$ cat src/rtl/spi_txn_scheduler.sv
// spi_txn_scheduler
//   Shares a single spi_master between NREQ requesters. A round-robin arbiter
//   picks a requester, captures its frame onto din, and holds newd high until
//   the master answers by pulling cs low. The transaction completes when cs
//   returns high. A per-phase watchdog aborts a transaction whose master never
//   starts (LAUNCH) or never ends (XFER) the frame.
//
// Ports
//   clk       in   system clock, shared with spi_master
//   rst       in   asynchronous active-low reset
//   req       in   [NREQ]     request level per requester, held until gnt
//   req_data  in   [NREQ*DW]  frame for requester i at [i*DW +: DW]
//   gnt       out  [NREQ]     one-cycle pulse, request accepted and data captured
//   cmpl      out  [NREQ]     one-cycle pulse, frame finished on the bus
//   err       out             one-cycle pulse, watchdog abort
//   err_id    out  [log2 NREQ] requester id of the aborted transaction
//   busy      out             high whenever a transaction is in progress
//   newd      out             to spi_master newd
//   din       out  [DW]       to spi_master din, stable from gnt until next grant
//   cs        in              spi_master frame strobe (active low, sclk domain)

module spi_txn_scheduler #(
  parameter int NREQ    = 4,
  parameter int DW      = 12,
  parameter int TIMEOUT = 4095
) (
  input  logic                    clk,
  input  logic                    rst,
  input  logic [NREQ-1:0]         req,
  input  logic [NREQ*DW-1:0]      req_data,
  output logic [NREQ-1:0]         gnt,
  output logic [NREQ-1:0]         cmpl,
  output logic                    err,
  output logic [$clog2(NREQ)-1:0] err_id,
  output logic                    busy,
  output logic                    newd,
  output logic [DW-1:0]           din,
  input  logic                    cs
);

  localparam int IDW = $clog2(NREQ);
  localparam int TW  = $clog2(TIMEOUT + 1);

  localparam logic [1:0] IDLE   = 2'd0;
  localparam logic [1:0] LAUNCH = 2'd1;
  localparam logic [1:0] XFER   = 2'd2;

  localparam logic [TW-1:0]   TMAX   = TW'(TIMEOUT);
  localparam logic [NREQ-1:0] ONEHOT = NREQ'(1);

  logic [1:0]     state_r;
  logic [TW-1:0]  timer_r;
  logic [IDW-1:0] rr_ptr_r;
  logic [IDW-1:0] id_r;
  logic [1:0]     cs_sync_r;
  logic           cs_s;
  logic           any_s;
  logic [IDW-1:0] win_s;
  logic [IDW-1:0] sel_s;
  int             idx_s;

  // cs crosses from the sclk domain; the FSM only ever looks at the second flop.
  assign cs_s = cs_sync_r[1];
  assign busy = (state_r != IDLE);

  // Round-robin search: first active request after the last winner, wrapping.
  always_comb begin
    any_s = 1'b0;
    win_s = '0;
    sel_s = '0;
    idx_s = 0;
    for (int k = 1; k <= NREQ; k++) begin
      idx_s = (int'(rr_ptr_r) + k) % NREQ;
      sel_s = idx_s[IDW-1:0];
      if (!any_s && req[sel_s]) begin
        any_s = 1'b1;
        win_s = sel_s;
      end else begin
        any_s = any_s;
      end
    end
  end

  // cs resynchroniser; idles high so a reset never looks like a frame start.
  always_ff @(posedge clk or negedge rst) begin
    if (!rst) begin
      cs_sync_r <= 2'b11;
    end else begin
      cs_sync_r <= {cs_sync_r[0], cs};
    end
  end

  // Transaction FSM with registered pulse outputs and phase watchdog.
  always_ff @(posedge clk or negedge rst) begin
    if (!rst) begin
      state_r  <= IDLE;
      timer_r  <= '0;
      rr_ptr_r <= IDW'(NREQ - 1);
      id_r     <= '0;
      gnt      <= '0;
      cmpl     <= '0;
      err      <= 1'b0;
      err_id   <= '0;
      newd     <= 1'b0;
      din      <= '0;
    end else begin
      gnt  <= '0;
      cmpl <= '0;
      err  <= 1'b0;
      case (state_r)
        IDLE: begin
          if (any_s) begin
            gnt      <= ONEHOT << win_s;
            din      <= req_data[int'(win_s)*DW +: DW];
            id_r     <= win_s;
            rr_ptr_r <= win_s;
            newd     <= 1'b1;
            timer_r  <= '0;
            state_r  <= LAUNCH;
          end else begin
            state_r <= IDLE;
          end
        end
        LAUNCH: begin
          // A cs edge arriving on the timeout cycle still counts as progress.
          if (!cs_s) begin
            newd    <= 1'b0;
            timer_r <= '0;
            state_r <= XFER;
          end else if (timer_r == TMAX) begin
            newd    <= 1'b0;
            err     <= 1'b1;
            err_id  <= id_r;
            state_r <= IDLE;
          end else begin
            timer_r <= timer_r + TW'(1);
          end
        end
        XFER: begin
          if (cs_s) begin
            cmpl    <= ONEHOT << id_r;
            state_r <= IDLE;
          end else if (timer_r == TMAX) begin
            err     <= 1'b1;
            err_id  <= id_r;
            state_r <= IDLE;
          end else begin
            timer_r <= timer_r + TW'(1);
          end
        end
        default: begin
          newd    <= 1'b0;
          state_r <= IDLE;
        end
      endcase
    end
  end

endmodule

$ cat config.mk
export PLATFORM = asap7
export DESIGN_NAME = spi_txn_scheduler
export DESIGN_NICKNAME = d
export VERILOG_FILES = /design/src/rtl/spi_txn_scheduler.sv
export SDC_FILE = /design/constraint.sdc
export NUM_CORES = 1
export LEC_CHECK = 0
export ABC_CLOCK_PERIOD_IN_PS = 285
export BUFFER_PORTS_ARGS = -buffer_cell BUFx2_ASAP7_75t_R
export CAP_MARGIN = 15
export CORE_MARGIN = 1
export CORE_UTILIZATION = 54
export CORNER = BC
export DETAILED_ROUTE_END_ITERATION = 7
export GPL_ROUTABILITY_DRIVEN = 1
export PLACE_DENSITY = 0.9
export SLEW_MARGIN = 20
export SYNTH_ARGS = -nofsm -noshare
export SYNTH_HDL_FRONTEND = slang
export SYNTH_SLANG_ARGS = --single-unit
$ cat constraint.sdc
# times in ps, capacitances in fF
create_clock -name clk -period 285 [get_ports clk]
set_clock_uncertainty 10 [all_clocks]
set_input_delay 57 -clock clk [delete_from_list [all_inputs] [get_ports clk]]
set_output_delay 57 -clock clk [all_outputs]
set_load 1 [all_outputs]
# == After elaboration in Yosys (flattened, before gate mapping) ==
# Index checks and enable logic that the tools add are counted.
# classes
mul,1
reduce_logical,14
n_shift,3
div,0
add_sub_neg,5
order_cmp,4
bitwise,1
mux,42
n_eq_ne,7
# op_table
cell,n
2-to-1 mux 12 bit,4
variable part select 48 x 7 -> 12 bit,1
case mux 12 bit (3 select lines),1
2-to-1 mux 2 bit,10
2-to-1 mux 4 bit,4
2-to-1 mux 1 bit,15
"adder 12 x 1 -> 12 bit, second input constant",1
"equality test 12 bit, second input constant",1
"< comparator 2 x 3 -> 1 bit, second input constant",4
AND reduction 3 bit,3
binary-select mux 1 bit (select 2 bit),4
"<< shifter 1 x 2 -> 4 bit, first input constant",2
"!= test 2 bit, second input constant",3
case mux 2 bit (3 select lines),1
"adder 2 x 1 -> 2 bit, second input constant",2
"adder 2 bit, second input constant",2
"multiplier 2 x 2 -> 4 bit, second input constant",1
case mux 2 bit (2 select lines),1
nonzero test 2 bit,2
logical AND 1 bit,3
zero test 1 bit,3
"!= test 3 bit, second input constant",1
case mux 1 bit (3 select lines),1
nonzero test 3 bit,1
other kinds (6),6
# word_totals
output_inout_bits,25
rom_bits,0
mem_bits_rw,0
latchBits,0
ff_bits,44
memories,0
inputBits,55
wordCells,88

# == Depth between registers and ports, before layout ==
# Gate-level depths: netlist (run 1).
# depth
word_depth,16
ltp_mapped,7
depth_no_buf,5

# == Worst setup path after synthesis (run 1) ==
# OpenSTA, ideal clock, no wires.
# synth_timing
path_kind,input -> register
startpoint,in req[3]
endpoint,reg din[0]
cell_stages,6
arrival_ps,189.8
slack_ps,70.4
setup_time_ps,14.8
required_time_ps,260.2
n_path_buf,1
cell_sequence,OR4x2 -> NAND3x2 -> OR2x2 -> BUFx6f -> AO221x1 -> OA211x2
# synth_between
elab_chain_cells,14
elab_cells_between_ends,25
classes_between,mul: 1; shift: 1; mux: 16; reduce/logical: 7
# synth_rtl
element,line,source
start: declaration,29,"input logic [NREQ-1:0] req,"
binary-select mux 1 bit (select 2 bit),75,if (!any_s && req[sel_s]) begin
2-to-1 mux 1 bit (not written as such),75,
2-to-1 mux 1 bit,75,
zero test 1 bit,75,
logical AND 1 bit,75,
2-to-1 mux 1 bit,75,
zero test 1 bit,75,
logical AND 1 bit,75,
2-to-1 mux 1 bit,75,
zero test 1 bit,75,
logical AND 1 bit,75,
2-to-1 mux 2 bit,75,
multiplier 2 x 2 -> 4 bit,114,din <= req_data[int'(win_s)*DW +: DW];
variable part select 48 x 7 -> 12 bit,114,
end signal: assignment,114,
end: declaration,37,"output logic [DW-1:0] din,"
# Several ways; a longest one is shown, not always the timed one. The select of a mux whose other input is x is not followed.
# A chain may end at the register's enable or synchronous reset.

# == Worst setup path in the final report (run 1) ==
# layout_timing
startpoint,reg state_r[1]
endpoint,reg timer_r[2]
# layout_between
elab_chain_cells,3
elab_cells_between_ends,8
classes_between,eq/ne: 4; mux: 1; reduce/logical: 3
# layout_rtl
element,line,source
start: declaration,51,logic [1:0] state_r;
start signal: assignment,96,state_r <= IDLE;
start signal: assignment,119,state_r <= LAUNCH;
start signal: assignment,121,state_r <= IDLE;
equality test 2 bit (tied with other cells),110,case (state_r)
!= test 2 bit (no source line) or nonzero test 3 bit (tied branches),--,
AND reduction 3 bit (no source line),--,
end signal: assignment,136,timer_r <= timer_r + TW'(1);
end signal: assignment,148,timer_r <= timer_r + TW'(1);
end: declaration,52,logic [TW-1:0] timer_r;
# Several ways; a longest one is shown, not always the timed one.

==> results.md, run 1 <==
- Outcome: finished clean
- CP arrival: 256 ps
- Static leakage: around 22 nW
- Crit share post-route: between 80% and 90%
- Initial drt markers: ~150
- Top post-synthesis cells by area: DFFASRHQNx1 (44%), AO221x1 (8.1%), AND2x2 (6.7%)
- WL M2: 238 um
- TNS Setup: 0 ps
- Post-synth top area cell: DFFASRHQNx1
- Final core occ: a little over two thirds
- Crit end category: flop
- Hold crit path type: in2reg
- N_diodes: 0
- Die W: 10.4 um
- Gpl congestion: around 0.57
- Max-cap violations: 0
- Vias post-DR: 2899
- Slew margin rel.: 51.7%
- First-pass GRT wire length: around 1200 um
- Seq/Total Area, Yosys: between 40% and 50%
- CTS tree: built
- Clk pwr share: between 10% and 20%
- Reg2reg setup slack: between 40 and 50 ps
- Fraction of registers with async set/reset: 100%
- Cell-internal power: slightly below 0.6 mW
- Final setup viols: 0
- Worst r2r src: state_r[1]
- Min-Delay Startpoint: cs
- Non-Filler Instances: about 450
- Sw Pwr: roughly 0.40 mW
- Max Slew Vio Count: 0
- Share of cells above drive strength 1: 42.7%
- Flop pwr share: around a third
- Clock sinks: 44
- R2R depth: 6
- Tmin final: between 200 and 250 ps
- Post CTS Setup Buffer Count: 0
- Number of core rows: 30
- PwrDens: 21100 nW/um2
- Max Fclk: 4200 MHz
- RSZ-0062 raised after global routing: false
- Die area: roughly 110 um2
- Num CTS Buffers: 5
- Sw Ratio: between 40% and 50%
- Worst-path maximum fanout: 13
- Number of global-route vias before repair: approximately 2700
- Largest net degree at the start of global routing: 45
- Fillers: 362
- Worst R2R End: timer_r[2]
- Wire length on M4: slightly above 90 um
- Synthesized area: approximately 38 um2
- Hold worst-path end: cs_sync_r[0]
- Maximum vdd drop: about 6 mV
- Nets: 440
- DR WL/cell: about 1.7 um
- Hold Vio Cnt, Final: 0
- CP required: 303 ps
- Initial Util: between 50% and 60%
- H-tree depth: 2
- Final Hold Slack: approximately 13 ps
- Clk buf depth: 2
- Core area: ~67 um2
- Total congestion overflow: 0
- Drt first pass iters: 4
- Yosys synthesis warning count: 1
- Clock slew seen by the registers of the worst setup and hold paths: just over 30 ps
- Combinational share of power: around 52%
- Top Ports: 80
- Drt drc: 0
- Worst-margin pin slew: roughly 150 ps
- Post-Route WL: approximately 770 um
- WL M3: around 380 um
- Main synth FF type: DFFASRHQNx1
- Root Buffer Master: BUFx2
- Cells after Synth: 267
- Worst Hold Depth: 2
- Class of the most critical setup path: reg2reg
- Top post-synthesis cells by count: DFFASRHQNx1 (44), INVx1 (44), AND2x2 (29), AO221x1 (21)
- Tot GR Track Use: between 8 and 9%
- Port Buffers: 79
- Inst Count DP: 437
- Flops & latches, synth: between 40 and 50
- Clock latency on the worst-skew pair: 41 ps
- Distinct cells, synth: 35
- Avg Synthesized Cell Area: roughly 0.14 um2
- Final ANT Viol Nets: 0
- Setup crit start kind: flop
- Synth top area share: between 40% and 50%
- Die height: 10.4 um
- Area Overhead vs Synth: 24.3%
- Via-per-instance ratio: ~6.5
- Post-DP HPWL: between 500 and 600 um
kinds of logic after synthesis:
| logic type | after synthesis | share of synthesized area [%] |
|---|---|---|
| xor+xnor | 2 | 0.851 |
| flops | 44 | 44.2 |
| buf+inv | 60 | 8.62 |
| compound gates | 81 | 26.6 |
| other cells | 1 | 0.116 |
| simple gates | 79 | 19.6 |
metrics by stage:
stage	setup slack, ps	area [um2]	total power, mW
after global placement	39.0	46.1	0.858
after global routing	42.5	46.9	1.02
after detailed placement	35.5	46.1	0.869
after CTS	48.8	46.8	0.989
after floorplan	70.4	39.6	0.779
final	46.9	46.9	0.989
area by class of cell:
| type | instances | area, um2 | share of cell area [%] |
|---|---|---|---|
| clock buffers | 6 | 0.539 | 1.15 |
| clock inverters | 2 | 0.175 | 0.373 |
| inverters | 45 | 1.98 | 4.23 |
| multi-input cells | 162 | 17.7 | 37.8 |
| flip-flops and latches | 44 | 16.7 | 35.6 |
| well taps | 60 | 1.75 | 3.73 |
| tie cells | 44 | 1.92 | 4.11 |
| repair buffers | 83 | 6.09 | 13.0 |
worst max-delay path by stage:
stage / startpoint / end
3_5_place_dp: req[3] / din[1]
2_1_floorplan: req[3] / din[0]
4_1_cts: state_r[1] / timer_r[1]
5_1_grt: state_r[1] / timer_r[2]
3_3_place_gp: req[3] / din[4]
6_report: state_r[1] / timer_r[2]
layer usage:
layer  share of wire (%)  vias up  global-route usage (%)
M7                     0        -                       0
M6                     0        0                       0
M5                   6.9        0                    3.52
M4                    12       60                    3.57
M3                    50      215                    18.0
M2                    31     1511                    17.7
M1                     -     1113                       -
timing repair:
item,in CTS,in global routing
hold buffers,0,1
gates resized for setup,0,0
endpoints found under the hold margin,0,1
flip-flops by register name, summed over array words and instances, names as in the netlist:
signal and cells:
cmpl 4, cs_sync_r 2, din 12, err 1, err_id 2, gnt 4
id_r 2, newd 1, rr_ptr_r 2, state_r 2, timer_r 12
power by group through the flow:
stage	Clock (mW)	Combinational [mW]	Sequential, mW
CTS	0.126	0.517	0.346
global route	0.132	0.541	0.351
detailed placement	0	0.517	0.352
finish	0.125	0.517	0.347
global placement	0	0.508	0.350
floorplan	0	0.444	0.335
worst max-delay path, stage by stage, from the launching register on:
cell	delay, ps
DFFASRHQNx1	64
BUFx3	27
AO21x1	17
OA31x2	35
OA211x2	35
XNOR2x2	21
AND2x2	14
cell usage in the layout, fill, tap and decap left out:
cell type and n:
AND3x2 1, OR3x1 6, AND4x1 1, TIEHIx1 44, OR3x2 1, NOR3x1 1, BUFx8 1, OA211x2 15
INVx3 1, OA31x2 1, AND3x1 9, OA222x2 1, AOI221x1 1, OAI21x1 6, NOR2x1 11, OR4x1 2
AND2x2 29, AO22x1 4, OR2x2 5, OR5x1 1, NAND2x2 1, INVx2 1, NAND2x1 9, BUFx3 3
OAI22x1 5, BUFx2 85, AO221x1 21, AOI21x1 3, INVx1 44, DFFASRHQNx1 44, AO21x1 9, OA21x2 15
XNOR2x2 2, NAND3x2 1, INVx5 1, OR4x2 1
Power figures use the tool's default switching activity.
==> run 2, diff against run 1 <==
ABC_CLOCK_PERIOD_IN_PS = 230   (was 285)
clock period = 230 ps   (was 285 ps; I/O delays follow)
==> run 2 against run 1 <==
- sequential power is 21% higher
- flip-flop and latch count stayed put
- cell count is 2.0% higher
- sequential share of layout area is 0.89 points lower
- clock power is 60% higher
- utilization is 1.8 points higher
- die area stayed put
- critical path depth is 3 lower
- critical path type is now reg2out
- largest cell class unchanged
==> results.md, run 2 (synthesis gave the netlist of run 1 again) <==
- Largest net degree at the start of global routing: 31 (was 45)
- Worst path top cell family by delay: flip-flops (was compound AO/OA/AOI/OAI gates)
- Tmin final: 214 ps
- Maximum vdd drop: 8.16 mV (was 5.98 mV)
- Largest stage delay, worst path: 68 ps (was 64 ps)
- Via-per-instance ratio: 6.44 (was 6.50)
- Max Fclk: between 4000 and 5000 MHz
- Wire length on M4: 109 um (was 91 um)
- Share of cells above drive strength 1: 44.1% (was 42.7%)
- Worst-margin pin slew: 104 ps (was 155 ps)
- Class of the most critical setup path: reg2out (was reg2reg)
- Buf+Inv Stages, Crit Path: 2 (was 1)
- Outcome: finished clean (unchanged)
- Hold worst-path end: cs_sync_r[0] (unchanged)
- Port Buffers: 79 (unchanged)
- Setup WS post-layout: 15.7 ps (was 46.9 ps)
- PwrDens: 27100 nW/um2 (was 21100 nW/um2)
- RSZ-0062 raised after global routing: false (unchanged)
- Clk pwr share: 15.3% (was 12.6%)
- Hold crit path type: in2reg (unchanged)
- Commonest non-fill, non-tap cells in the layout: BUFx2 (85), INVx1 (44), DFFASRHQNx1 (44), TIEHIx1 (44), AND2x2 (29) (unchanged)
- Die area: 107 um2 (unchanged)
- Worst R2R End: err_id[1] (was timer_r[2])
- Root Buffer Master: BUFx2 (unchanged)
- Total congestion overflow: 0 (unchanged)
- Worst Hold Depth: 2 (unchanged)
- Cell-internal power: 0.809 mW (was 0.588 mW)
- Clock sinks: 44 (unchanged)
- Num CTS Buffers: 5 (unchanged)
- Fillers: 348 (was 362)
- Post CTS Setup Buffer Count: 0 (unchanged)
- Worst path depth: 3 (was 6)
- Reg2reg setup slack: 16 ps (was 47 ps)
- Clock latency on the worst-skew pair: 40 ps (was 41 ps)
- Hold Vio Cnt, Final: 0 (unchanged)
- CP required: 174 ps (was 303 ps)
- Vias post-DR: 2931 (was 2899)
- Crit end category: output pin (was flop)
- Commonest non-fill, non-tap cell in the layout: BUFx2 (unchanged)
- Worst-path maximum fanout: 10 (was 13)
- Number of core rows: 30 (unchanged)
- Drt drc: 0 (unchanged)
- Clock slew seen by the registers of the worst setup and hold paths: 29 ps (was 31 ps)
- Initial drt markers: 90 (was 145)
- Die height: 10.4 um (unchanged)
- H-tree depth: 2 (unchanged)
- Worst r2r src: timer_r[1] (was state_r[1])
- Drt first pass iters: 4 (unchanged)
- Core area: 67.4 um2 (unchanged)
- Initial Util: 56.0% (unchanged)
- Clk buf depth: 2 (unchanged)
- Combinational share of power: 52.3% (about the same)
- Crit share post-route: about 93%
- Slew margin rel.: 67.6% (was 51.7%)
- DR WL/cell: 1.70 um (was 1.72 um)
- TNS Setup: 0 ps (unchanged)
- Post-cts repair resize count: 0 (unchanged)
- WL M2: 245 um (was 238 um)
- CP arrival: 158 ps (was 256 ps)
- Max-cap violations: 0 (unchanged)
- Final setup viols: 0 (unchanged)
- Final ANT Viol Nets: 0 (unchanged)
- Gpl congestion: 0.545 (was 0.571)
- Max Slew Vio Count: 0 (unchanged)
- Critical path's slowest cell: DFFASRHQNx1 (unchanged)
- Die W: 10.4 um (unchanged)
- Largest regs: din: 12 flops, timer_r: 12 flops (unchanged)
- Area Overhead vs Synth: 27.5% (was 24.3%)
- Hold_buf cts: 1 (was 0)
- N_diodes: 0 (unchanged)
- Nets: 449 (was 440)
- Flop pwr share: 32.3% (was 35.1%)
- Static leakage: 23.3 nW (was 21.9 nW)
- Crit-path cells: BUFx3 > NAND2x1 > BUFx2 (was BUFx3 > AO21x1 > OA31x2 > OA211x2 > XNOR2x2 > AND2x2)
- Top Ports: 80 (unchanged)
- Setup WS pre-CTS: 12.7 ps (was 35.5 ps)
- First-pass GRT wire length: 1260 um (was 1230 um)
- Sw Pwr: 0.493 mW (was 0.401 mW)
- WL M3: 351 um (was 382 um)
- Sw Ratio: 37.9% (was 40.5%)
- Min-Delay Startpoint: cs (unchanged)
- Post-Route WL: 773 um (was 766 um)
- CTS tree: built (unchanged)
- Post-DP HPWL: 599 um (was 595 um)
- Tot GR Track Use: 8.86% (was 8.74%)
- Number of global-route vias before repair: 2796 (was 2731)
- R2R depth: 5 (was 6)
- Setup crit start kind: flop (unchanged)
run 2: cell types whose count changed in the layout (fill, tap and decap cells not counted):
cell,delta
INVx5,-1
BUFx6f,+2
BUFx12,+2
BUFx3,+7
INVx3,-1
run 2: power groups by stage:
| stage | registers (mW) | logic (mW) | clock network (mW) |
|---|---|---|---|
| finish | 0.421 | 0.681 | 0.200 |
| global placement | 0.427 | 0.671 | 0 |
| global route | 0.426 | 0.712 | 0.208 |
| floorplan | 0.416 | 0.550 | 0 |
| detailed placement | 0.428 | 0.684 | 0 |
| CTS | 0.420 | 0.685 | 0.201 |
run 2: how the worst max path moves through the flow:
stage          startpoint         end  slack (ps)
6_report       state_r[0]        busy          16
5_1_grt        state_r[0]        busy          10
4_1_cts        state_r[1]        busy          16
3_5_place_dp       req[3]      din[6]          13
3_3_place_gp       req[3]      din[3]          15
2_1_floorplan  state_r[1]  timer_r[9]          26
run 2: final cells by class:
cell class | count | area, um2 | area share [%]
tie | 44 | 1.92 | 4.00
clock buffer | 8 | 1.01 | 2.09
multi-input combinational | 162 | 17.7 | 36.9
sequential | 44 | 16.7 | 34.7
tap | 60 | 1.75 | 3.64
inverter | 45 | 1.98 | 4.12
timing repair buffer | 92 | 7.00 | 14.6
run 2: worst register-to-register path: cells and delay by family (launching register included):
| kind | cells | stage delay (ps) |
|---|---|---|
| and+or+nand+nor | 4 | 117 |
| DFF | 1 | 57 |
| AOI/OAI and AO/OA | 1 | 18 |
run 2: through the flow:
step / total power, mW / std cells / hold slack (ps) / utilization [%] / area [um2]
after global placement: 1.10 / 446 / 21.3 / 69.8 / 47.0
after floorplan: 0.965 / 310 / 10.2 / - / 39.6
after detailed placement: 1.11 / 446 / 21.5 / 69.8 / 47.0
after CTS: 1.31 / 455 / 2.73 / 71.4 / 48.1
after global routing: 1.35 / 455 / 1.27 / 71.4 / 48.1
final: 1.30 / 455 / 2.98 / 71.4 / 48.1
run 2: layer usage:
metal / track usage (%) / up-vias / part of all wire [%]
M1: - / 1131 / -
M2: 19.4 / 1489 / 32
M3: 16.6 / 251 / 45
M4: 3.42 / 60 / 14
M5: 4.37 / 0 / 8.7
M6: 0 / 0 / 0
M7: 0 / - / 0
